[config.mk]
export PLATFORM = ihp-sg13g2
export DESIGN_NAME = sata_tx_scheduler
export DESIGN_NICKNAME = d
export VERILOG_FILES = /design/src/rtl/sata_tx_scheduler.sv
export SDC_FILE = /design/constraint.sdc
export NUM_CORES = 1
export LEC_CHECK = 0
export BUFFER_PORTS_ARGS = -buffer_cell sg13g2_buf_2
export CAP_MARGIN = 15
export CORE_ASPECT_RATIO = 0.8
export CORE_UTILIZATION = 53
export DETAILED_ROUTE_END_ITERATION = 10
export PLACE_DENSITY = 0.87
export SYNTH_ARGS = -nofsm -noshare
export SYNTH_HDL_FRONTEND = slang
export SYNTH_SLANG_ARGS = --single-unit
[constraint.sdc]
create_clock -name clk -period 3 [get_ports clk]
set_input_delay 0.15 -clock clk [delete_from_list [all_inputs] [get_ports clk]]
set_output_delay 0.15 -clock clk [all_outputs]
set_load 0.1 [all_outputs]
[src/rtl/sata_tx_scheduler.sv]
// SATA link-layer transmit scheduler.
// Muxes link primitives and frame dwords into one registered dword stream,
// substitutes HOLD when the frame source underruns, and inserts an ALIGN
// pair after every ALIGN_PERIOD non-ALIGN dwords.

`ifndef ALIGN_PRIM
`define ALIGN_PRIM 32'h7B4A_4ABC
`endif
`ifndef HOLD_PRIM
`define HOLD_PRIM 32'hD5D5_AA7C
`endif
`ifndef DWORD_IS_PRIM
`define DWORD_IS_PRIM 1'b1
`endif
`ifndef DWORD_IS_DATA
`define DWORD_IS_DATA 1'b0
`endif

module sata_tx_scheduler #(
  parameter int unsigned ALIGN_PERIOD = 254
) (
  input  logic        clk,
  input  logic        reset,
  input  logic        align_ena,
  input  logic        p_sel,
  input  logic [31:0] p_prim,
  input  logic [31:0] f_data,
  input  logic        f_valid,
  output logic        f_ready,
  output logic [31:0] o_data,
  output logic        o_datak,
  input  logic        o_ready,
  output logic        o_align,
  output logic        align_pending
);

  localparam int unsigned CNT_W = $clog2(ALIGN_PERIOD + 1);
  localparam logic [CNT_W-1:0] CNT_LAST = CNT_W'(ALIGN_PERIOD - 1);

  typedef enum logic [1:0] {
    PASS   = 2'd0,
    ALIGN1 = 2'd1,
    ALIGN2 = 2'd2
  } state_t;

  state_t           state;
  logic [CNT_W-1:0] cnt;

  // A frame dword is taken only on an advancing PASS slot while data is selected.
  assign f_ready       = o_ready & p_sel & (state == PASS);
  assign align_pending = (state != PASS);

  // Slot scheduler: state, ALIGN spacing counter and the output stream registers.
  always_ff @(posedge clk) begin
    if (reset) begin
      state   <= ALIGN2;
      cnt     <= '0;
      o_data  <= `ALIGN_PRIM;
      o_datak <= `DWORD_IS_PRIM;
      o_align <= 1'b1;
    end else if (o_ready) begin
      case (state)
        ALIGN1: begin
          o_data  <= `ALIGN_PRIM;
          o_datak <= `DWORD_IS_PRIM;
          o_align <= 1'b1;
          state   <= ALIGN2;
        end
        ALIGN2: begin
          o_data  <= `ALIGN_PRIM;
          o_datak <= `DWORD_IS_PRIM;
          o_align <= 1'b1;
          cnt     <= '0;
          state   <= PASS;
        end
        default: begin
          o_align <= 1'b0;
          if (!p_sel) begin
            o_data  <= p_prim;
            o_datak <= `DWORD_IS_PRIM;
          end else if (f_valid) begin
            o_data  <= f_data;
            o_datak <= `DWORD_IS_DATA;
          end else begin
            o_data  <= `HOLD_PRIM;
            o_datak <= `DWORD_IS_PRIM;
          end
          // HOLD slots count toward the period just like any other dword.
          if (!align_ena) begin
            cnt   <= '0;
            state <= PASS;
          end else if (cnt == CNT_LAST) begin
            cnt   <= '0;
            state <= ALIGN1;
          end else begin
            cnt   <= cnt + CNT_W'(1);
            state <= PASS;
          end
        end
      endcase
    end
  end

endmodule

## Word-level counts from Yosys, hierarchy flattened

Cells that the tools add are included.

- Equal/unequal tests: 3
- Bitwise gates (word level): 3
- Muxes and demuxes: 13
- Add/subtract/negate cells: 1
- Reduce and logical (&&, ||, !) cells: 4

Operators with widths:

| kind | count |
|---|---|
| two-way mux 32 bit | 3 |
| two-way mux 8 bit | 2 |
| one-hot mux 8 bit (2 select lines) | 1 |
| adder 8 x 1 -> 8 bit (second input constant) | 1 |
| equality test 8 bit (second input constant) | 1 |
| two-way mux 1 bit | 6 |
| one-hot mux 2 bit (2 select lines) | 1 |
| AND 1 bit | 2 |
| equality test 2 x 1 -> 1 bit (second input constant) | 1 |
| equality test 2 bit (second input constant) | 1 |
| zero test 2 bit | 1 |
| AND reduction 2 bit | 1 |
| nonzero test 2 bit | 1 |
| OR reduction 2 bit | 1 |
| NOT 1 bit | 1 |

- Bits in registers: 44

## Depth between registers and ports, before layout

Gate-level depths: netlist (run 1).

- Depth after elaboration: 4
- Depth in mapped cells: 6
- Depth with buffers taken out: 4

## Worst setup path before layout (run 1)

OpenSTA, ideal clock, no wires.

- Kind: reg2out
- Start point: register state[1]
- End point: output port f_ready
- Arrival time: 1.615 ns
- Setup slack: 1.235 ns
- Cell stages (with the launch flop): 3
- Buffers on the path: 0
- Cells stage by stage: dfrbpq_1 > or2_1 > nor3_1

- Word-level cells in the longest chain between the ends: 2

Ends and longest elaborated chain:

| item | RTL line | RTL |
|---|---|---|
| from (decl) | 46 | `state_t state;` |
| from (signal assigned) | 56 | `state <= ALIGN2;` |
| from (signal assigned) | 67 | `state <= ALIGN2;` |
| from (signal assigned) | 74 | `state <= PASS;` |
| zero test 2 bit | 50 | `assign f_ready = o_ready & p_sel & (state == PASS);` |
| AND 1 bit | 50 |  |
| to (decl) | 29 | `output logic f_ready,` |

No other way between the ends.

## Final worst setup path (run 1)

- Start point: register state[0]
- End point: register o_data[24]

- Word-level cells in the longest chain between the ends: 3

Ends and longest elaborated chain:

| item | RTL line | RTL |
|---|---|---|
| equality test 2 bit / equality test 2 x 1 -> 1 bit (equally long branches) | 62 | `case (state)` |
| OR reduction 2 bit (no line) * | - |  |
| two-way mux 32 bit * | 62 |  |
| to (signal assigned) | 58 | `` o_data <= `ALIGN_PRIM; `` |
| to (signal assigned) | 64 | `` o_data <= `ALIGN_PRIM; `` |
| to (signal assigned) | 70 | `` o_data <= `ALIGN_PRIM; `` |
| to (decl) | 30 | `output logic [31:0] o_data,` |

Every way passes the cells marked *; elsewhere a longest branch is shown, timed or not.
A chain may end at the register's enable or synchronous reset.

==> metrics.md, run 1 <==
| Metric | Value |
|---|---|
| Outcome | finished, final reports clean |
| Wirelength per Cell | 22.09 µm |
| Port Buffers | around 110 |
| Rel. slew slack | 0.8727 |
| Clock-pin slew on the worst setup and hold paths | ~40 ps |
| Bufs and invs on worst path | 0 |
| Vias in the first global route | approximately 2200 |
| Power Density | ~210 nW/µm² |
| Slew @ Worst Pin | 319.3 ps |
| Tapcell Cnt | 0 |
| Cell area after layout | around 5600 µm² |
| Die Span X | about 130 µm |
| RePlAce Congestion | 0.5326 |
| Period utilization | 0.4130 |
| Area delta synth->final | 35.21% |
| Most frequent cells after synthesis | 44 x dfrbpq_1, 35 x o21ai_1, 31 x nor2_1 |
| Critical path class | reg2reg |
| Worst setup EP type | flop |
| Worst Skew | roughly 3.8 ps |
| Synth area leaders | dfrbpq_1 52%, o21ai_1 7.6%, nor2_1 5.4% |
| Synth Flop Type | dfrbpq_1 |
| Sequential share of power | 0.662 |
| Worst hold start | f_data[21] |
| Max-cap violations | 0 |
| Critical Path Start Type | flop |
| Drt initial violations | 150 |
| Detailed Place HPWL | around 8 mm |
| Die height | 114.2 µm |
| Hold-fix buffer count after cts | 0 |
| Reg2reg path depth | 4 |
| Int Pwr | approximately 0.94 mW |
| Post-DP Area | between 5000 and 6000 µm² |
| Sequential share of the synthesized area | 0.5184 |
| Core area | 7439 µm² |
| Grt total ovfl | 0 |
| Layout cell share with drive strength beyond 1 | 0.2645 |
| Final wirelength | between 9 and 10 mm |
| Critical path, cell by cell | xnor2_1, nand3_1, o21ai_1, o21ai_1 |
| Number of buffers created by CTS | 9 |
| Die area | 15310 µm² |
| Switching part of the total | 0.2018 |
| Largest area contributor in the synthesized netlist | dfrbpq_1 |
| CP max FO | 8 |
| Final ANT Viol Nets | 0 |
| Post-synthesis cell count | roughly 260 |
| Maximum number of pins on one net before global-route repair | 9 |
| CTS resizes | 0 |
| Max-slew violation count | 0 |
| Clock network power share | 0.204 |
| DR vias | approximately 2200 |
| FF+latch count, synth | 44 |
| Synth cell types | 24 |
| Antenna Diode Count | 0 |
| Fin crit period | between 1000 and 1500 ps |
| IO Pins | around 110 |
| Beginning of the critical path | state[0]$_SDFFE_PP0P_ |
| Crit-path most repeated cell | o21ai_1 |
| Overall routing resource usage | 0.08614 |
| WP depth | 4 |
| Switching Power | between 0.2 and 0.25 mW |
| Unrepaired setup endpoints after global routing | false |
| Synth Area per Inst | 15.81 µm² |
| Pins over their fanout limit | 0 |
| Comb power frac | 0.134 |
| Worst r2r src | state[0]$_SDFFE_PP0P_ |
| Cell with the most instances after synthesis | dfrbpq_1 |
| Final setup vio count | 0 |
| 1st-pass router iterations | 4 |
| Vias/cell | roughly 5.2 |
| P_leak | approximately 140 nW |
| Clk sinks | 44 |
| HP Class | in2reg |
| Synth Cell Area | about 4200 µm² |
| Peak Freq | just over 800 MHz |
| # DRC | 0 |
| First-pass GRT wire length | 14.46 mm |
| Htree depth | 3 |
| CP max-delay cell | xnor2_1 |
| Number of synthesis warnings | 1 |
| CP Data Required Time | slightly above 3000 ps |
| Share of the synthesized area in the top cell type | 0.5184 |
| Maximum VDD drop | 2.731 mV |
| Latest clock arrival within the worst-skew pair | 230 ps |
| Hold Fails Final Rpt | 0 |
| Setup TNS | 0 ps |
| Starting density of the core | 0.5590 |
| CTS max path bufs | 2 |
| Nets | approximately 500 |
| CTS tree | done |
| Delay-heaviest family, CP | XOR/XNOR gates |
| Hold Crit Depth | 3 |
| Filler cells | approximately 350 |
| Initial antenna violation count | 0 |
| Clock root cell | buf_4 |
| Slowest cell delay on critical path | between 300 and 400 ps |
| Post-CTS Setup Bufs | 0 |
| # rows | 20 |
| Worst Path Arrival | around 1400 ps |
placed cells by master (no fill, tap or decap):
cell	netlist	routed
a21oi_1	18	18
nand3_1	6	6
xor2_1	6	6
nor2b_1	2	2
a21o_1	2	2
and4_1	1	1
nand2b_1	5	5
inv_1	9	13
nand2_1	20	20
buf_2	2	105
or3_1	11	11
and3_1	7	7
nor2_1	31	31
buf_4	0	9
xnor2_1	1	1
nor3_1	4	4
nand4_1	3	3
a22oi_1	20	20
buf_1	14	23
tiehi	1	44
or4_1	2	2
dfrbpq_1	44	44
o21ai_1	35	35
and2_1	2	2
or2_1	17	17
per-layer routing:
layer   vias to the layer above  wire length, µm  global-route usage  part of all wire
Metal5                        -                0                   0                 0
Metal4                        0              228                   0             0.024
Metal3                       40             4070              0.1295              0.43
Metal2                      972             5221              0.2284              0.55
Metal1                     1235                -                   -                 -
flip-flops by register name, summed over array words and instances (netlist names):
name	count
o_data	32
o_align	1
state	2
cnt	8
o_datak	1
kinds of logic after synthesis:
logic type,count (synthesis),share of synthesized area
AND/OR/NAND/NOR,111,0.2409
AO/OA/AOI/OAI,75,0.1739
flip-flops,44,0.5184
buffers and inverters,25,0.04058
XOR/XNOR,7,0.02444
other,1,0.001746
layout make-up:
cell class | instances | area, µm² | area share
tie cells | 44 | 319.3 | 0.05679
inverters | 9 | 48.99 | 0.008712
flip-flops and latches | 44 | 2156 | 0.3833
repair buffers | 128 | 1119 | 0.1991
clock inverters | 4 | 21.77 | 0.003872
multi-input cells | 193 | 1827 | 0.3249
clock buffers | 9 | 130.6 | 0.02323
tightest hold or removal path: cells and delay by family:
family | cells | cell delay [ps]
compound gates | 2 | 120
buf+inv | 1 | 60
power groups by stage:
stage | combinational [mW] | sequential, mW | clock [mW]
3_5_place_dp | 0.157 | 0.790 | 0
4_1_cts | 0.157 | 0.781 | 0.247
5_1_grt | 0.170 | 0.782 | 0.269
6_report | 0.158 | 0.781 | 0.241
3_3_place_gp | 0.154 | 0.790 | 0
2_1_floorplan | 0.0550 | 0.835 | 0
metrics by stage:
stage | power [mW] | utilization | worst slack [ps] | std cells | hold WS, ps
floorplan | 0.8898 | - | 1235 | 306 | 289.9
global placement | 0.9442 | 0.7354 | 1848 | 418 | 288.7
detailed placement | 0.9473 | 0.7354 | 1777 | 418 | 300.3
CTS | 1.185 | 0.7559 | 1773 | 431 | 120.3
global route | 1.220 | 0.7559 | 1635 | 431 | 107.3
finish | 1.181 | 0.7559 | 1761 | 431 | 136.4
final timing paths:
check / to / slack (ps)
setup reg to reg: o_data[24]$_SDFFE_PP1P_ / 1760
hold / removal: o_data[21]$_SDFFE_PP0P_ / 140
hold reg to reg: o_data[13]$_SDFFE_PP0P_ / 310
setup / recovery: o_data[24]$_SDFFE_PP1P_ / 1760
No activity file was read; power rests on OpenSTA's default activity.
==> run 2: changes to the inputs <==
- CORE_UTILIZATION: 53 -> 49
- PLACE_DENSITY: 0.87 -> 0.81
- clock period: 3 -> 1.16 ns (I/O delays scaled with it)
==> metrics.md, run 2 (same netlist as run 1, synthesis figures left out) <==
| Metric | Value |
|---|---|
| Layout cell share with drive strength beyond 1 | 0.2773 (+0.01277) |
| Clock root cell | buf_4 |
| Most frequent cells in the layout | 108 x buf_2, 44 x dfrbpq_1, 44 x tiehi |
| Number of buffers created by CTS | 9 (unchanged) |
| Utilization after layout | 0.7081 (-0.04780) |
| Power Density | 532.4 nW/µm² (+150%) |
| # DRC | 0 (unchanged) |
| Fin crit period | 1085 ps (-154.4 ps) |
| GR peak layer | Metal2 |
| CP max FO | 8 (unchanged) |
| Grt total ovfl | 0 (unchanged) |
| Most flops, register | o_data |
| Final Non-Filler Cells | 440 (+2.1%) |
| Wirelength per Cell | 22.32 µm (+1.1%) |
| Routed length on Metal2 | 5.289 mm (+1.3%) |
| IO Pins | 106 (unchanged) |
| Pre-CTS setup slack | 59.32 ps (-1718 ps) |
| Initial antenna violation count | 0 (unchanged) |
| Metal2 Resource Use GR | 0.2060 (-0.02243) |
| Maximum VDD drop | 5.339 mV (+96%) |
| Nets | 508 (+1.8%) |
| Register area | 2156 µm² (unchanged) |
| Htree depth | 3 (unchanged) |
| GR Metal3 Demand/Resource | 0.1305 (+0.001060) |
| Hold Fails Final Rpt | 0 (unchanged) |
| Drt initial violations | 140 (-6.7%) |
| Metal4 WL | 226 µm (-0.88%) |
| First-pass GRT wire length | 14.82 mm (+2.4%) |
| Pins over their fanout limit | 0 (unchanged) |
| Unrepaired setup endpoints after global routing | true |
| Detailed Place HPWL | 8.107 mm (+1.5%) |
| Post-route setup slack | 75.45 ps (-1686 ps) |
| CTS tree | done |
| Hold EP | o_data[24]$_SDFFE_PP1P_ |
| RePlAce Congestion | 0.5457 (+2.5%) |
| Reg2reg path depth | 6 (+2) |
| Critical path class | reg2reg |
| Die height | 117.4 µm (+2.8%) |
| Worst Skew | 2.876 ps (-0.9269 ps) |
| # rows | 21 (+5.0%) |
| Filler cells | 401 (+14%) |
| Critical Path Start Type | flop |
| Vias in the first global route | 2368 (+5.9%) |
| Overall routing resource usage | 0.08166 (-0.004485) |
| Maximum number of pins on one net before global-route repair | 9 (unchanged) |
| Rel. slew slack | 0.9055 (+0.03286) |
| Reg-to-Reg End | o_data[9]$_SDFFE_PP1P_ |
| 1st-pass router iterations | 4 (unchanged) |
| HP Class | in2reg |
| P_leak | 179.8 nW (+26%) |
| Final wirelength | 9.821 mm (+3.2%) |
| Period utilization | 0.9350 (+0.5220) |
| Post-Place Cells | 424 (+1.4%) |
| Max-cap violations | 0 (unchanged) |
| Largest registers | o_data: 32 flops, cnt: 8 flops, state: 2 flops |
| Hold Crit Depth | 3 (unchanged) |
| Metal3 routed wirelength | 4.305 mm (+5.8%) |
| Worst Path Arrival | 1200 ps (-150 ps) |
| Commonest non-fill, non-tap cell in the layout | buf_2 |
| Core area | 8154 µm² (+9.6%) |
| Starting density of the core | 0.5100 (-0.04901) |
| Area of the multi-input gates | 1843 µm² (+0.89%) |
| CP Data Required Time | 1280 ps (-1830 ps) |
| Worst r2r src | state[0]$_SDFFE_PP0P_ |
| Worst hold start | f_data[24] |
| CTS max path bufs | 2 (unchanged) |
| Antenna Diode Count | 0 (unchanged) |
| Total Power | 3.074 mW (+160%) |
| Max reg flops | 32 (unchanged) |
| Die Span X | 138 µm (+3.0%) |
| Vias/cell | 5.123 (-1.7%) |
| Final setup vio count | 0 (unchanged) |
| Port Buffers | 105 (unchanged) |
| Worst setup EP type | flop |
| Tapcell Cnt | 0 (unchanged) |
| Peak Freq | 922.0 MHz (+14%) |
| Outcome | finished, final reports clean |
| Latest clock arrival within the worst-skew pair | 230 ps (about the same) |
| Slew @ Worst Pin | 236.9 ps (-82.40 ps) |
| DR vias | 2254 (+0.31%) |
| Max-slew violation count | 0 (unchanged) |
| Clock-pin slew on the worst setup and hold paths | 40 ps (about the same) |
| Final ANT Viol Nets | 0 (unchanged) |
| Clk sinks | 44 (unchanged) |
| Die area | 16200 µm² (+5.8%) |
| Area delta synth->final | 38.83% |
| Metal4 Use GR | 0 (unchanged) |
| Reg2Reg Setup Slack | 80 ps (-1690 ps) |
## run 2: cell types whose count changed in the layout (fill, tap and decap cells not counted), moves of 2 or more
cell    previous run  this run
buf_2            105       108
nor3_1             4         2
nor3_2             0         2
buf_1             23        26
## run 2: worst max path at each step
stage               cells after the start             startpoint                      to
detailed placement                      5  state[1]$_SDFFE_PP1P_     cnt[1]$_SDFFE_PP0P_
floorplan                               2  state[1]$_SDFFE_PP1P_                 f_ready
finish                                  6  state[0]$_SDFFE_PP0P_  o_data[9]$_SDFFE_PP1P_
global placement                        5  state[1]$_SDFFE_PP1P_     cnt[2]$_SDFFE_PP0P_
CTS                                     5  state[1]$_SDFFE_PP1P_     cnt[1]$_SDFFE_PP0P_
global route                            5  state[0]$_SDFFE_PP0P_  o_data[1]$_SDFFE_PP0P_
## run 2: critical path: stages (launching register included)
cell and delay, ps:
dfrbpq_1 200, buf_1 150, xor2_1 150, nor2_1 180, buf_8 140, a22oi_1 60, or2_1 110
## run 2: power by group
part           switching [mW]  internal [mW]
Sequential             0.0118           2.01
Clock                   0.329          0.295
Combinational           0.282          0.149
## run 2: layout make-up
| cell class | count | share of cell area |
|---|---|---|
| clock inverter | 4 | 0.003771 |
| multi-input combinational | 193 | 0.3193 |
| clock buffer | 9 | 0.02263 |
| inverter | 9 | 0.008485 |
| sequential | 44 | 0.3734 |
| timing repair buffer | 137 | 0.2172 |
| tie | 44 | 0.05531 |
## run 2: what timing repair did
action                                  CTS  global route
endpoints found under the hold margin     2             0
endpoints found under the setup margin    0            12
hold buffers                              1             0
setup buffers                             0             2
gates resized for setup                   0             1
## run 2: per-stage QoR
stage          TNS (ps)  area (µm²)  hold slack [ps]
4_1_cts               0        5750            24.50
3_5_place_dp          0        5581            231.9
6_report              0        5773            37.18
5_1_grt          -155.0        5773            21.95
2_1_floorplan         0        4480            203.1
3_3_place_gp          0        5581            229.9
## run 2: routing by layer
layer	part of all wire	vias to the layer above
Metal1	-	1254
Metal5	0	-
Metal2	0.54	964
Metal4	0.023	0
Metal3	0.44	36
==> run 3: changes to the inputs <==
- SLEW_MARGIN: unset -> 20
- clock period: 1.16 -> 1.22 ns (I/O delays scaled with it)
==> metrics.md, run 3 (same netlist as run 1, synthesis figures left out) <==
| Metric | Value |
|---|---|
| Outcome | finished, final reports clean |
| Htree depth | 3 (unchanged) |
| Max reg flops | 32 (unchanged) |
| Drt initial violations | 81 (-42%) |
| Clock-pin slew on the worst setup and hold paths | 40 ps (about the same) |
| Layout cell share with drive strength beyond 1 | 0.2690 (-0.008307) |
| WP depth | 4 (-2) |
| Final ANT Viol Nets | 0 (unchanged) |
| Post-Place Cells | 421 (-0.71%) |
| Antenna Diode Count | 0 (unchanged) |
| HP Class | in2reg |
| RePlAce Congestion | 0.5510 (+0.97%) |
| DR vias | 2327 (+3.2%) |
| Die area | 16200 µm² (unchanged) |
| Final setup vio count | 0 (unchanged) |
| Worst hold start | f_data[24] |
| Filler cells | 433 (+8.0%) |
| Hold slack | 53.92 ps (+16.74 ps) |
| Core area | 8154 µm² (unchanged) |
| Detailed Place HPWL | 8.247 mm (+1.7%) |
| Latest clock arrival within the worst-skew pair | 230 ps (about the same) |
| Initial antenna violation count | 0 (unchanged) |
| Critical Path Start Type | flop |
| CP max FO | 8 (unchanged) |
| Port Buffers | 105 (unchanged) |
| Max-cap violations | 0 (unchanged) |
| Post-DP Area | 5545 µm² (-0.65%) |
| Maximum number of pins on one net before global-route repair | 9 (unchanged) |
| Worst Path Arrival | 1220 ps (+20 ps) |
| Crit-path most repeated cell | o21ai_1 |
| Final Non-Filler Cells | 435 (-1.1%) |
| CP Data Required Time | 1320 ps (+40 ps) |
| Number of buffers created by CTS | 9 (unchanged) |
| Reg2Reg Setup Slack | 100 ps (+30 ps) |
| Die Span X | 138 µm (unchanged) |
| Most flops, register | o_data |
| Nets | 503 (-0.98%) |
| Worst setup EP type | flop |
| Clk sinks | 44 (unchanged) |
| Peak Freq | 893.6 MHz (-3.1%) |
| Final wirelength | 9.884 mm (+0.64%) |
| Delay-heaviest family, CP | flip-flops |
| Metal4 WL | 304 µm (+35%) |
| IO Pins | 106 (unchanged) |
| Most frequent cells in the layout | 104 x buf_2, 44 x dfrbpq_1, 44 x tiehi |
| Post-CTS Setup Bufs | 0 (unchanged) |
| Worst r2r src | state[0]$_SDFFE_PP0P_ |
| Starting density of the core | 0.5100 (unchanged) |
| Slew @ Worst Pin | 321.0 ps (+84.13 ps) |
| Slowest cell delay on critical path | 270 ps (+70 ps) |
| Fin crit period | 1119 ps (+34.56 ps) |
| Commonest non-fill, non-tap cell in the layout | buf_2 |
| Clock root cell | buf_4 |
| Hold Fails Final Rpt | 0 (unchanged) |
| Largest registers | o_data: 32 flops, cnt: 8 flops, state: 2 flops |
| CTS tree | done |
| Max-slew violation count | 0 (unchanged) |
| Vias/cell | 5.349 (+4.4%) |
| Wirelength per Cell | 22.72 µm (+1.8%) |
| Unrepaired setup endpoints after global routing | false |
| Utilization after layout | 0.7007 (-0.007343) |
| Bufs and invs on worst path | 0 (-2) |
| Uppermost layer routed | Metal5 |
| # rows | 21 (unchanged) |
| CTS max path bufs | 2 (unchanged) |
| Critical path class | reg2reg |
| Routed length on Metal2 | 5.363 mm (+1.4%) |
| Pins over their fanout limit | 0 (unchanged) |
| Critical path, cell by cell | xnor2_1, nand3_1, o21ai_1, o21ai_1 |
| Reg2reg path depth | 4 (-2) |
| Worst Skew | 3.464 ps (+0.5874 ps) |
| Power Density | 510.3 nW/µm² (-4.1%) |
| Reg-to-Reg End | o_data[24]$_SDFFE_PP1P_ |
| First-pass GRT wire length | 15.02 mm (+1.4%) |
| Hold EP | o_data[24]$_SDFFE_PP1P_ |
| Pre-CTS setup slack | 130.2 ps (+70.92 ps) |
| Rel. slew slack | 0.8720 (-0.03355) |
| # DRC | 0 (unchanged) |
| P_leak | 178.9 nW (-0.52%) |
| Metal3 routed wirelength | 4.207 mm (-2.3%) |
| Period utilization | 0.9173 (-0.01766) |
| Vias in the first global route | 2323 (-1.9%) |
| CP max-delay cell | dfrbpq_1 |
| Area delta synth->final | 37.39% |
| Tapcell Cnt | 0 (unchanged) |
| Overall routing resource usage | 0.08197 (+0.0003105) |
| Maximum VDD drop | 5.615 mV (+5.2%) |
| Cell area after layout | 5714 µm² (-1.0%) |
| Grt total ovfl | 0 (unchanged) |
| Post-route setup slack | 100.9 ps (+25.44 ps) |
| 1st-pass router iterations | 4 (unchanged) |
| Total Power | 2.916 mW (-5.1%) |
| Hold Crit Depth | 3 (unchanged) |
| Die height | 117.4 µm (unchanged) |
| Setup TNS | 0 ps (unchanged) |
[run 3: cell count changes in the layout (fill, tap and decap cells not counted)]
cell    before  now
buf_1       26   25
buf_2      108  104
buf_4        9   10
buf_8        1    0
nor3_1       2    3
nor3_2       2    1
[run 3: what timing repair did]
item	4_1_cts	5_1_grt
gates resized for setup	0	0
hold endpoints to repair	0	1
hold buffers	0	1
[run 3: final cells by class]
| class | count | area (µm²) | share of cell area |
|---|---|---|---|
| Sequential cell | 44 | 2156 | 0.3773 |
| Multi-Input combinational cell | 193 | 1836 | 0.3214 |
| Timing Repair Buffer | 132 | 1201 | 0.2102 |
| Tie cell | 44 | 319.3 | 0.05589 |
| Clock buffer | 9 | 130.6 | 0.02286 |
| Inverter | 9 | 48.99 | 0.008574 |
| Clock inverter | 4 | 21.77 | 0.003811 |
[run 3: worst max path at each step]
stage	start	end	slack [ps]
final	state[0]$_SDFFE_PP0P_	o_data[24]$_SDFFE_PP1P_	100
after global routing	state[1]$_SDFFE_PP1P_	o_data[22]$_SDFFE_PP1P_	40
after CTS	state[0]$_SDFFE_PP0P_	o_data[24]$_SDFFE_PP1P_	120
after detailed placement	state[0]$_SDFFE_PP0P_	o_data[24]$_SDFFE_PP1P_	130
after global placement	state[1]$_SDFFE_PP1P_	o_data[30]$_SDFFE_PP1P_	200
after floorplan	state[1]$_SDFFE_PP1P_	f_ready	100
[run 3: power breakdown]
group          internal [mW]  switching, mW
logic                  0.137          0.263
clock network          0.281          0.314
registers               1.91         0.0138
total                   2.32          0.591
[run 3: tightest hold or removal path, cell delays in order]
cell	delay, ps
buf_2	60
nor2_1	60
o21ai_1	70
[run 3: metal layers]
metal / up-vias / global-route usage
Metal1: 1246 / -
Metal2: 1016 / 0.2144
Metal5: - / 0
Metal3: 63 / 0.1241
Metal4: 2 / 0.001746
